## config.mk

```make
export PLATFORM = asap7
export DESIGN_NAME = dram_host_sequencer_flat
export DESIGN_NICKNAME = d
export VERILOG_FILES = /design/src/rtl/dram_host_sequencer_if.sv /design/src/rtl/dram_host_sequencer.sv /design/src/flat_wrapper.sv
export SDC_FILE = /design/constraint.sdc
export NUM_CORES = 1
export LEC_CHECK = 0
export BUFFER_PORTS_ARGS = -buffer_cell BUFx4_ASAP7_75t_R
export CORE_MARGIN = 1.2
export CORE_UTILIZATION = 25
export CORNER = WC
export DETAILED_ROUTE_END_ITERATION = 10
export SLEW_MARGIN = 20
export SYNTH_ARGS = -nofsm -noshare
export SYNTH_HDL_FRONTEND = slang
export SYNTH_SLANG_ARGS = --single-unit
```

## constraint.sdc

```tcl
# times in ps, capacitances in fF
create_clock -name clk -period 510 [get_ports clk]
set_input_delay 25.5 -clock clk [delete_from_list [all_inputs] [get_ports clk]]
set_output_delay 25.5 -clock clk [all_outputs]
set_load 0.5 [all_outputs]
```

## src/rtl/dram_host_sequencer_if.sv

```systemverilog
// Host-side request/response bundle of the DRAM host sequencer.
// The requester uses the master modport; the sequencer uses the slave modport.
interface dram_host_sequencer_if;
  logic        req_valid;
  logic        req_ready;
  logic        req_we;
  logic [23:0] req_addr;
  logic [15:0] req_wdata;
  logic        rsp_valid;
  logic [15:0] rsp_rdata;

  modport master (
    output req_valid,
    output req_we,
    output req_addr,
    output req_wdata,
    input  req_ready,
    input  rsp_valid,
    input  rsp_rdata
  );

  modport slave (
    input  req_valid,
    input  req_we,
    input  req_addr,
    input  req_wdata,
    output req_ready,
    output rsp_valid,
    output rsp_rdata
  );
endinterface

```

## src/rtl/dram_host_sequencer.sv

```systemverilog
// Converts a valid/ready single-word request stream into the SDRAM controller's fixed-timing host
// interface. Define DRAM_SEQ_SKID_EN to add a one-entry pending buffer accepted during ISSUE/WAIT.
module dram_host_sequencer #(
  parameter int INIT_WAIT  = 20100,
  parameter int WRITE_WAIT = 8,
  parameter int READ_WAIT  = 10
) (
  input  logic                        clk,
  input  logic                        rst_n,
  dram_host_sequencer_if.slave        host,
  output logic                        init_done,
  output logic [23:0]                 haddr,
  output logic [15:0]                 data_input,
  input  logic [15:0]                 data_output,
  output logic                        rd_enable,
  output logic                        wr_enable
);

  localparam int CNT_MAX_IW = (INIT_WAIT > WRITE_WAIT) ? INIT_WAIT : WRITE_WAIT;
  localparam int CNT_MAX    = (CNT_MAX_IW > READ_WAIT) ? CNT_MAX_IW : READ_WAIT;
  localparam int CNT_W      = $clog2(CNT_MAX) + 1;

  localparam logic [CNT_W-1:0] INIT_LD  = CNT_W'(INIT_WAIT - 1);
  localparam logic [CNT_W-1:0] WRITE_LD = CNT_W'(WRITE_WAIT - 1);
  localparam logic [CNT_W-1:0] READ_LD  = CNT_W'(READ_WAIT - 1);
  localparam logic [CNT_W-1:0] CNT_ONE  = CNT_W'(1);
  localparam logic [CNT_W-1:0] CNT_ZERO = '0;

  typedef enum logic [1:0] {
    S_INIT  = 2'd0,
    S_IDLE  = 2'd1,
    S_ISSUE = 2'd2,
    S_WAIT  = 2'd3
  } state_e;

  state_e             state_q;
  logic [CNT_W-1:0]   cnt_q;
  logic               op_we_q;
  logic               init_done_q;
  logic               req_ready_q;
  logic               rd_en_q;
  logic               wr_en_q;
  logic               rsp_valid_q;
  logic [23:0]        haddr_q;
  logic [15:0]        wdata_q;
  logic [15:0]        rdata_q;
  logic               accept;

`ifdef DRAM_SEQ_SKID_EN
  logic               pend_valid_q;
  logic               pend_we_q;
  logic [23:0]        pend_addr_q;
  logic [15:0]        pend_wdata_q;
`endif

  assign accept = host.req_valid && req_ready_q;

  always_ff @(posedge clk) begin
    if (!rst_n) begin
      state_q      <= S_INIT;
      cnt_q        <= INIT_LD;
      op_we_q      <= 1'b0;
      init_done_q  <= 1'b0;
      req_ready_q  <= 1'b0;
      rd_en_q      <= 1'b0;
      wr_en_q      <= 1'b0;
      rsp_valid_q  <= 1'b0;
      haddr_q      <= '0;
      wdata_q      <= '0;
      rdata_q      <= '0;
`ifdef DRAM_SEQ_SKID_EN
      pend_valid_q <= 1'b0;
`endif
    end else begin
      // Command and response strobes are single-cycle unless re-asserted below.
      rd_en_q     <= 1'b0;
      wr_en_q     <= 1'b0;
      rsp_valid_q <= 1'b0;

      case (state_q)
        S_INIT: begin
          if (cnt_q == CNT_ZERO) begin
            state_q     <= S_IDLE;
            init_done_q <= 1'b1;
            req_ready_q <= 1'b1;
          end else begin
            cnt_q <= cnt_q - CNT_ONE;
          end
        end

        S_IDLE: begin
`ifdef DRAM_SEQ_SKID_EN
          if (pend_valid_q) begin
            haddr_q      <= pend_addr_q;
            wdata_q      <= pend_wdata_q;
            op_we_q      <= pend_we_q;
            wr_en_q      <= pend_we_q;
            rd_en_q      <= !pend_we_q;
            pend_valid_q <= 1'b0;
            req_ready_q  <= 1'b1;
            state_q      <= S_ISSUE;
          end else if (accept) begin
            haddr_q <= host.req_addr;
            wdata_q <= host.req_wdata;
            op_we_q <= host.req_we;
            wr_en_q <= host.req_we;
            rd_en_q <= !host.req_we;
            state_q <= S_ISSUE;
          end
`else
          if (accept) begin
            haddr_q     <= host.req_addr;
            wdata_q     <= host.req_wdata;
            op_we_q     <= host.req_we;
            wr_en_q     <= host.req_we;
            rd_en_q     <= !host.req_we;
            req_ready_q <= 1'b0;
            state_q     <= S_ISSUE;
          end
`endif
        end

        S_ISSUE: begin
          cnt_q   <= op_we_q ? WRITE_LD : READ_LD;
          state_q <= S_WAIT;
        end

        S_WAIT: begin
          if (cnt_q == CNT_ZERO) begin
            state_q <= S_IDLE;
`ifndef DRAM_SEQ_SKID_EN
            req_ready_q <= 1'b1;
`endif
            // Read data is only guaranteed valid at this edge; capture it here.
            if (!op_we_q) begin
              rdata_q     <= data_output;
              rsp_valid_q <= 1'b1;
            end
          end else begin
            cnt_q <= cnt_q - CNT_ONE;
          end
        end

        default: begin
          state_q <= S_INIT;
          cnt_q   <= INIT_LD;
        end
      endcase

`ifdef DRAM_SEQ_SKID_EN
      // While a command is in flight, a new request parks in the pending slot.
      if (accept && (state_q != S_IDLE)) begin
        pend_valid_q <= 1'b1;
        pend_we_q    <= host.req_we;
        pend_addr_q  <= host.req_addr;
        pend_wdata_q <= host.req_wdata;
        req_ready_q  <= 1'b0;
      end
`endif
    end
  end

  assign host.req_ready = req_ready_q;
  assign host.rsp_valid = rsp_valid_q;
  assign host.rsp_rdata = rdata_q;
  assign init_done      = init_done_q;
  assign haddr          = haddr_q;
  assign data_input     = wdata_q;
  assign rd_enable      = rd_en_q;
  assign wr_enable      = wr_en_q;

endmodule
```

## src/flat_wrapper.sv

```systemverilog
// flat-port wrapper written by rule: the top's interface ports become plain ports
module dram_host_sequencer_flat 
#(
  parameter int INIT_WAIT  = 20100,
  parameter int WRITE_WAIT = 8,
  parameter int READ_WAIT  = 10
)
  (clk, rst_n, init_done, haddr, data_input, data_output, rd_enable, wr_enable, host_req_valid, host_req_we, host_req_addr, host_req_wdata, host_req_ready, host_rsp_valid, host_rsp_rdata);
  dram_host_sequencer_if host_i ();
  input  logic clk;
  input  logic rst_n;
  output logic init_done;
  output logic [23:0] haddr;
  output logic [15:0] data_input;
  input  logic [15:0] data_output;
  output logic rd_enable;
  output logic wr_enable;
  input wire logic [$bits(host_i.req_valid)-1:0] host_req_valid;
  input wire logic [$bits(host_i.req_we)-1:0] host_req_we;
  input wire logic [$bits(host_i.req_addr)-1:0] host_req_addr;
  input wire logic [$bits(host_i.req_wdata)-1:0] host_req_wdata;
  output wire logic [$bits(host_i.req_ready)-1:0] host_req_ready;
  output wire logic [$bits(host_i.rsp_valid)-1:0] host_rsp_valid;
  output wire logic [$bits(host_i.rsp_rdata)-1:0] host_rsp_rdata;
  assign host_i.req_valid = host_req_valid;
  assign host_i.req_we = host_req_we;
  assign host_i.req_addr = host_req_addr;
  assign host_i.req_wdata = host_req_wdata;
  assign host_req_ready = host_i.req_ready;
  assign host_rsp_valid = host_i.rsp_valid;
  assign host_rsp_rdata = host_i.rsp_rdata;
  dram_host_sequencer #(.INIT_WAIT(INIT_WAIT), .WRITE_WAIT(WRITE_WAIT), .READ_WAIT(READ_WAIT)) u_core (.clk(clk), .rst_n(rst_n), .host(host_i), .init_done(init_done), .haddr(haddr), .data_input(data_input), .data_output(data_output), .rd_enable(rd_enable), .wr_enable(wr_enable));
endmodule
```

* After elaboration in Yosys (flattened, before gate mapping)
Cells that the tools add are included.
** Word-level totals
- Output and inout port bits :: 61
- Flip-flop bits (word level) :: 80
- Input bits :: 60
- Word-level logic and storage cells :: 44
** Cells by class
- $add $sub $neg :: 1
- Equal/unequal tests :: 6
- Mux-type cells :: 10
- Reductions and logical operators :: 15
- Bitwise operators :: 1
** Operators with widths (number)
- $pmux 16 s2 :: 1
- $logic_not 16->1 :: 1
- $mux 16 :: 1
- $sub 16x1->16 const B :: 1
- $reduce_and 3->1 :: 4
- $reduce_and 2->1 :: 4
- $pmux 2 s3 :: 1
- $eq 2x2->1 const B :: 2
- $mux 2 :: 2
- $mux 4 :: 1
- $ne 2x1->1 const B :: 2
- $reduce_bool 2->1 :: 2
- $mux 1 :: 3
- $eq 2x1->1 const B :: 1
- $logic_not 2->1 :: 1
- $ne 2x2->1 const B :: 1
- $pmux 1 s2 :: 1
- $reduce_or 2->1 :: 1
- $logic_and 1x1->1 :: 1
- $logic_not 1->1 :: 1
- $not 1->1 :: 1

* Longest topological paths before layout
Gate-level depths: netlist of the first run.
- Depth after elaboration :: 4
- Gate-level depth with buffers :: 9
- Gate-level depth less buffers :: 5

* Worst setup path before layout of the first run
OpenSTA, ideal clock, no wires.
- Kind :: register to register
- From :: register u_core.cnt_q[0]
- To :: register u_core.rdata_q[10] (netlist: u_core.host.rsp_rdata[10])
- Arrival time :: 437.6 ps
- Setup time :: 26.8 ps
- Clock period less this slack :: 464.5 ps
- Cell stages (with the launch flop) :: 10
- Buffers on the path :: 4
- Setup slack :: 45.5 ps
- Cell sequence :: DFFHQNx1 -> AND4x1 -> BUFx3 -> NAND2x2 -> OR5x1 -> BUFx6f -> BUFx12f -> NAND2x1 -> OA211x2 -> BUFx6f
** Between the ends
- Cells in the longest elaborated chain, start to end :: 2
** RTL lines
- from (decl) :: line dram_host_sequencer.sv:37 : logic [CNT_W-1:0] cnt_q;
- from (signal assigned) :: line dram_host_sequencer.sv:87 : cnt_q <= cnt_q - CNT_ONE;
- from (signal assigned) :: line dram_host_sequencer.sv:124 : cnt_q <= op_we_q ? WRITE_LD : READ_LD;
- from (signal assigned) :: line dram_host_sequencer.sv:140 : cnt_q <= cnt_q - CNT_ONE;
- $logic_not 16->1 :: line dram_host_sequencer.sv:129 : if (cnt_q == CNT_ZERO) begin
- $reduce_and 3->1 (no source line)
- to (signal assigned) :: line dram_host_sequencer.sv:136 : rdata_q <= data_output;
- to (decl) :: line dram_host_sequencer.sv:46 : logic [15:0] rdata_q;
No other way between the ends.
A chain may end at the register's enable or synchronous reset.

* Worst setup path in the final report of the first run
- From :: register u_core.cnt_q[12]
- To :: register u_core.rdata_q[0] (netlist: u_core.host.rsp_rdata[0])
Same word-level chain as after synthesis.

==> qor.json, run 1 <==
{
  "run_status": {
    "run_status": "finished clean"
  },
  "worst_setup_path": {
    "max_stage_delay_ps": 103,
    "reg2reg_setup_slack_ps": 53,
    "critical_path_buf_inv_count": 1,
    "timing.critical_path.slowest_stage_cell": "DFFHQNx1",
    "worst-endpoint-required_ps": 585,
    "setup.worst_path.start_class": "flip-flop",
    "crit_fanout": 33,
    "data_arrival_time_of_the_critical_path_ps": 532,
    "end_kind": "flip-flop",
    "ff2ff_path_depth": 6,
    "worstReg2RegStart": "u_core.cnt_q[12]",
    "worstSetupPathType": "flip-flop to flip-flop",
    "worst_path_dominant_cell_family": "simple AND/OR/NAND/NOR gates",
    "critical_path_cell_by_cell": "AND4x1 > NAND2x2 > OR5x1 > BUFx5 > NAND2x1 > OA211x2",
    "crit-reg2reg-capture": "u_core.host.rsp_rdata[0]"
  },
  "timing": {
    "final_max_slew_violation_count": 0,
    "timing.setup.tns_ps": 0,
    "setup-violations-final": 0,
    "max-slew-margin-rel": 0.385,
    "fin_crit_sh": 0.896,
    "fin_worst_hold_slack_ps": 12.8,
    "skew_ps": 6.12,
    "final_hold_viol_count": 0,
    "fmax_ghz": 2.19,
    "rsz0062_at_grt": "false",
    "max_slew.worst_pin.slew_ps": 197,
    "final.min_clock_period_ps": 457
  },
  "final_layout": {
    "nets": 591,
    "final_cell_count_no_fill": 646,
    "most-common-layout-cells": "129 x BUFx4, 80 x DFFHQNx1, 73 x INVx1",
    "synthToLayoutAreaGrowth_pct": 21.8,
    "final_common_cell": "BUFx4",
    "final_cell_area_um2": 69.4,
    "fin_util": 0.311,
    "post_route_cells_drive_above_1_share": 0.569,
    "diodes_inserted": 0
  },
  "place": {
    "finalWeightedCongestion": 0.544,
    "placement.cell_area_um2": 65.8,
    "numPlacedInstances": 612,
    "dp_hpwl_um": 914,
    "port_buffers": 120
  },
  "synth": {
    "netlist-cell-type-count": 30,
    "synth.largest_area_cell": "DFFHQNx1",
    "yosysWarnings": 1,
    "synth-adder-area-share": 0,
    "syn_avg_cell_area_um2": 0.126,
    "syn_nets": 512,
    "syn_inst": 452,
    "synth-compound-area-share": 0.195,
    "yosys.area_share.simple": 0.182,
    "synthXorXnorAreaFrac": 0.0225,
    "synth_seq_cells": 80,
    "synth.top_cells.by_area": "DFFHQNx1 41%, OA211x2 13%, BUFx2 7.7%",
    "synth_comb_area_leader": "compound AO/OA/AOI/OAI gates",
    "synth-seq-area-share": 0.410,
    "synth.cell_area_um2": 56.9,
    "synth_top_area_frac": 0.410
  },
  "detailed_routing": {
    "m4_wirelength_um": 109,
    "drt_pass_1_iters": 3,
    "m2_length_um": 483,
    "m3_wirelength_um": 543,
    "detail_route.vias_per_cell": 6.04,
    "wire_length_reported_by_the_detailed_router_um": 1200,
    "detail-route-antenna-nets": 0,
    "routed-via-count": 3899,
    "post_drt_wl_per_cell_um": 1.86,
    "initialDrtViolationCount": 59,
    "post-route-drc-count": 0
  },
  "clock_network": {
    "cts_root_buf": "BUFx4",
    "clk_pin_slew_ps": 40,
    "clock_sinks": 80,
    "clock_tree.buffer_depth": 2,
    "cts_repair_resize_count": 0,
    "clk_latency_ps": 94,
    "cts_tree": "built",
    "cts-buffers-inserted": 9,
    "htree_num_levels": 3
  },
  "die": {
    "top_level_ports": 121,
    "die_area_um2": 306,
    "dieWidth_um": 17.5,
    "core_footprint_um2": 223,
    "die_height_um": 17.5,
    "placementRows": 55,
    "initial_core_util": 0.255
  },
  "min_path": {
    "hold-path-cell-count": 3,
    "holdCritPathClass": "primary input to flip-flop",
    "hold-path-endpoint": "u_core.host.rsp_rdata[9]",
    "hold_path_startpoint": "data_output[9]"
  },
  "pwr": {
    "cell_pwr_density_nw_per_um2": 4090,
    "static-leakage-power_nw": 1110,
    "ir_worst_vdd_v": 0.00142
  },
  "global_routing": {
    "grt_overflow": 0,
    "combined_global_route_utilization_of_all_metal_layers": 0.0478,
    "grt_start_max_net_pins": 44,
    "number_of_global_route_vias_before_repair": 3789,
    "grt_pass1_wl_um": 1880
  },
  "flow_run": {
    "timing.max_cap.violations": 0
  }
}
-- registers in the layout (all words and copies together) (netlist names), 2 cells and up --
name                   flops
u_core.haddr              24
u_core.state_q             2
u_core.data_input         16
u_core.host.rsp_rdata     16
u_core.cnt_q              16
-- cells by family after synthesis --
| logic type | count (synthesis) |
|---|---|
| AO/OA/AOI/OAI | 94 |
| AND/OR/NAND/NOR | 113 |
| flip-flops | 80 |
| XOR/XNOR | 8 |
| buffers and inverters | 157 |
-- report_power, final --
| group | internal (mW) | switching, mW |
|---|---|---|
| clock network | 0.0630 | 0.0527 |
| logic | 0.0129 | 0.00620 |
| registers | 0.147 | 0.00130 |
-- cell usage after synthesis --
| master | instances |
|---|---|
| AND4x2 | 1 |
| BUFx12f | 2 |
| AND3x1 | 10 |
| NOR2x1 | 3 |
| OA211x2 | 63 |
| AO32x1 | 2 |
| DFFHQNx1 | 80 |
| BUFx3 | 5 |
| OAI21x1 | 2 |
| XOR2x2 | 1 |
| OR5x1 | 1 |
| XNOR2x2 | 7 |
| AO21x1 | 5 |
| OR4x1 | 2 |
| OR2x2 | 41 |
| OR3x1 | 3 |
| INVx1 | 74 |
| AOI211x1 | 3 |
| OA21x2 | 10 |
| BUFx2 | 60 |
| NAND2x1 | 26 |
| AND4x1 | 11 |
| NAND3x1 | 1 |
| AND2x2 | 11 |
| AO31x2 | 1 |
| NAND2x2 | 2 |
| AOI21x1 | 4 |
| BUFx6f | 16 |
| AO221x1 | 4 |
| AND5x1 | 1 |
-- metal layers --
metal	part of all wire	track usage
M7	0	0
M6	0	0
M5	0.053	0.0189
M4	0.091	0.0214
M3	0.45	0.0900
M2	0.40	0.104
-- area by class of cell --
cell class                 instances  area, um^2
sequential                        80        23.3
multi-input combinational        215        22.7
timing repair buffer             151        14.6
fill                            1014         154
clock inverter                     2       0.175
tap                              110        3.21
inverter                          74        3.25
clock buffer                      14        2.06
-- worst max-delay path by stage --
stage,from,to,cells after the start
6_report,u_core.cnt_q[12],u_core.host.rsp_rdata[0],6
5_1_grt,u_core.cnt_q[12],u_core.host.rsp_rdata[14],6
4_1_cts,u_core.cnt_q[12],u_core.host.rsp_rdata[3],6
3_5_place_dp,u_core.cnt_q[12],u_core.host.rsp_rdata[3],6
3_3_place_gp,u_core.cnt_q[12],u_core.host.rsp_rdata[7],6
2_1_floorplan,u_core.cnt_q[0],u_core.host.rsp_rdata[10],9
-- repair_timing --
| item | CTS | global route |
|---|---|---|
| hold buffers | 18 | 0 |
| endpoints found under the hold margin | 18 | 0 |
| setup buffers | 0 | 0 |
-- stage by stage --
stage / power [mW] / setup WS, ps
3_5_place_dp: 0.172 / 57.4
5_1_grt: 0.291 / 35.6
6_report: 0.284 / 52.9
3_3_place_gp: 0.172 / 68.3
2_1_floorplan: 0.162 / 45.5
4_1_cts: 0.286 / 55.2
-- tightest hold or removal path: cells and delay by family --
family | cells | cell delay, ps
buffers and inverters | 2 | 60
AO/OA/AOI/OAI | 1 | 47
Note: power is estimated with default switching activity, not from simulation.
==> run 2, diff against run 1 <==
Settings changed: CTS_BUF_LIST from default to BUFx4_ASAP7_75t_R BUFx8_ASAP7_75t_R.
==> qor.json, run 2 (synthesis gave the netlist of run 1 again) <==
{
  "timing": {
    "fmax": {"value": 2.18, "unit": "GHz", "change": "-0.42%"},
    "final_hold_viol_count": {"value": 0, "change": "unchanged"},
    "rsz0062_at_grt": "false",
    "final.min_clock_period": {"value": 459, "unit": "ps", "change": "+1.93 ps"},
    "timing.setup.tns": {"value": 0, "unit": "ps", "change": "unchanged"},
    "setup-violations-final": {"value": 0, "change": "unchanged"},
    "max-slew-margin-rel": {"value": 0.383, "change": "-0.00201"},
    "fin_worst_hold_slack": {"value": 13.2, "unit": "ps", "change": "+0.429 ps"},
    "fin_crit_sh": {"value": 0.900, "change": "+0.00379"},
    "final_max_slew_violation_count": {"value": 0, "change": "unchanged"},
    "skew": {"value": 6.34, "unit": "ps", "change": "+0.227 ps"},
    "max_slew.worst_pin.slew": {"value": 198, "unit": "ps", "change": "+0.643 ps"}
  },
  "global_routing": {
    "combined_global_route_utilization_of_all_metal_layers": {"value": 0.0477, "change": "-0.000113"},
    "grt_start_max_net_pins": {"value": 44, "change": "unchanged"},
    "grt_most_used_layer": "M2",
    "grt_use_m2": {"value": 0.104, "change": "-0.000352"},
    "number_of_global_route_vias_before_repair": {"value": 3778, "change": "-0.29%"},
    "grtUsagem3": {"value": 0.0901, "change": "+0.0000985"},
    "grt_pass1_wl": {"value": 1880, "unit": "um", "change": "-0.11%"},
    "global_route.usage.m4": {"value": 0.0214, "change": "unchanged"},
    "grt_overflow": {"value": 0, "change": "unchanged"}
  },
  "clock_network": {
    "cts_root_buf": "BUFx4",
    "cts-buffers-inserted": {"value": 9, "change": "unchanged"},
    "htree_num_levels": {"value": 3, "change": "unchanged"},
    "clk_latency": {"value": 94, "unit": "ps", "change": "about the same"},
    "cts_repair_resize_count": {"value": 0, "change": "unchanged"},
    "clock_tree.buffer_depth": {"value": 2, "change": "unchanged"},
    "cts_tree": "built",
    "clock_sinks": {"value": 80, "change": "unchanged"},
    "clk_pin_slew": {"value": 40, "unit": "ps", "change": "about the same"}
  },
  "worst_setup_path": {
    "worst-endpoint-required": {"value": 584, "unit": "ps", "change": "about the same"},
    "setup.worst_path.start_class": "flip-flop",
    "end_kind": "flip-flop",
    "crit-reg2reg-capture": "u_core.host.rsp_rdata[0]",
    "reg2reg_setup_slack": {"value": 51, "unit": "ps", "change": "-2 ps"},
    "crit_fanout": {"value": 33, "change": "unchanged"},
    "worstSetupPathType": "flip-flop to flip-flop",
    "ff2ff_path_depth": {"value": 6, "change": "unchanged"},
    "data_arrival_time_of_the_critical_path": {"value": 534, "unit": "ps", "change": "about the same"},
    "worstReg2RegStart": "u_core.cnt_q[12]"
  },
  "min_path": {
    "hold-path-cell-count": {"value": 3, "change": "unchanged"},
    "hold_path_startpoint": "data_output[2]",
    "hold-path-endpoint": "u_core.host.rsp_rdata[2]",
    "holdCritPathClass": "primary input to flip-flop"
  },
  "final_layout": {
    "post_route_cells_drive_above_1_share": {"value": 0.569, "change": "unchanged"},
    "diodes_inserted": {"value": 0, "change": "unchanged"},
    "final_common_cell": "BUFx4",
    "largest_register_ff_count": {"value": 24, "change": "unchanged"},
    "synthToLayoutAreaGrowth_pct": 20.8,
    "most-common-layout-cells": "131 x BUFx4, 80 x DFFHQNx1, 73 x INVx1",
    "nets": {"value": 591, "change": "unchanged"}
  },
  "detailed_routing": {
    "m3_wirelength": {"value": 544, "unit": "um", "change": "+0.18%"},
    "initialDrtViolationCount": {"value": 67, "change": "+14%"},
    "wire_length_reported_by_the_detailed_router": {"value": 1200, "unit": "um", "change": "unchanged"},
    "routed-via-count": {"value": 3918, "change": "+0.49%"},
    "post_drt_wl_per_cell": {"value": 1.86, "unit": "um", "change": "unchanged"},
    "m4_wirelength": {"value": 114, "unit": "um", "change": "+4.6%"},
    "drt_pass_1_iters": {"value": 4, "change": "+1"},
    "detail_route.vias_per_cell": {"value": 6.07, "change": "+0.49%"},
    "post-route-drc-count": {"value": 0, "change": "unchanged"},
    "m2_length": {"value": 477, "unit": "um", "change": "-1.2%"},
    "detail-route-antenna-nets": {"value": 0, "change": "unchanged"}
  },
  "die": {
    "dieWidth": {"value": 17.5, "unit": "um", "change": "unchanged"},
    "placementRows": {"value": 55, "change": "unchanged"},
    "die_height": {"value": 17.5, "unit": "um", "change": "unchanged"},
    "top_level_ports": {"value": 121, "change": "unchanged"},
    "die_area": {"value": 306, "unit": "um^2", "change": "unchanged"},
    "core_footprint": {"value": 223, "unit": "um^2", "change": "unchanged"},
    "initial_core_util": {"value": 0.255, "change": "unchanged"}
  },
  "place": {
    "finalWeightedCongestion": {"value": 0.544, "change": "unchanged"},
    "dp_hpwl": {"value": 914, "unit": "um", "change": "unchanged"},
    "port_buffers": {"value": 120, "change": "unchanged"}
  },
  "pwr": {
    "ir_worst_vdd": {"value": 0.000890, "unit": "V", "change": "-37%"},
    "static-leakage-power": {"value": 1090, "unit": "nW", "change": "-1.3%"},
    "cell_pwr_density": {"value": 3770, "unit": "nW/um^2", "change": "-7.9%"}
  },
  "run_status": {
    "run_status": "finished clean"
  },
  "flow_run": {
    "timing.max_cap.violations": {"value": 0, "change": "unchanged"}
  }
}
[run 2: cell types whose count changed in the layout (fill, tap and decap cells not counted), sizes merged]
cell  change
BUF       -2
INV       +2
[run 2: where the power goes]
group / internal (mW) / leakage (nW) / total (mW) / switching [mW]
Combinational: 0.0129 / 859 / 0.0199 / 0.00621
Sequential: 0.147 / 206 / 0.148 / 0.00130
Clock: 0.0386 / 27.1 / 0.0911 / 0.0524
[run 2: how the worst max path moves through the flow]
stage,start,slack (ps),cells past startpoint,endpoint
floorplan,u_core.cnt_q[0],46,9,u_core.host.rsp_rdata[10]
global placement,u_core.cnt_q[12],68,6,u_core.host.rsp_rdata[7]
detailed placement,u_core.cnt_q[12],57,6,u_core.host.rsp_rdata[3]
CTS,u_core.cnt_q[12],55,6,u_core.host.rsp_rdata[3]
global route,u_core.cnt_q[12],36,6,u_core.host.rsp_rdata[14]
finish,u_core.cnt_q[12],51,6,u_core.host.rsp_rdata[0]
[run 2: routing by layer]
| metal | up-vias | part of all wire |
|---|---|---|
| M7 | - | 0 |
| M1 | 1581 | - |
| M6 | 0 | 0 |
| M3 | 246 | 0.45 |
| M2 | 2011 | 0.40 |
| M5 | 0 | 0.052 |
| M4 | 80 | 0.095 |
[run 2: cell type report]
class,count,area (um^2)
clock buffer,12,1.30
fill,1013,154
inverter,74,3.25
timing repair buffer,151,14.6
tap,110,3.21
sequential,80,23.3
multi-input combinational,215,22.7
clock inverter,4,0.350
[run 2: through the flow]
stage	instances	setup WS [ps]	power, mW	utilization	instance area (um^2)
2_1_floorplan	452	45.5	0.162	-	56.9
3_3_place_gp	612	68.3	0.172	0.295	65.8
3_5_place_dp	612	57.4	0.172	0.295	65.8
4_1_cts	646	55.2	0.261	0.309	68.8
5_1_grt	646	36.1	0.267	0.309	68.8
6_report	646	50.9	0.259	0.309	68.8
[run 2: critical path, stage by stage (launching register included)]
cell,delay [ps]
DFFHQNx1,103
AND4x1,80
NAND2x2,34
OR5x1,77
BUFx5,62
NAND2x1,29
OA211x2,42
[run 2: timing repair]
action,CTS,global route
hold buffers,18,0
setup buffers,0,0
hold endpoints to repair,18,0
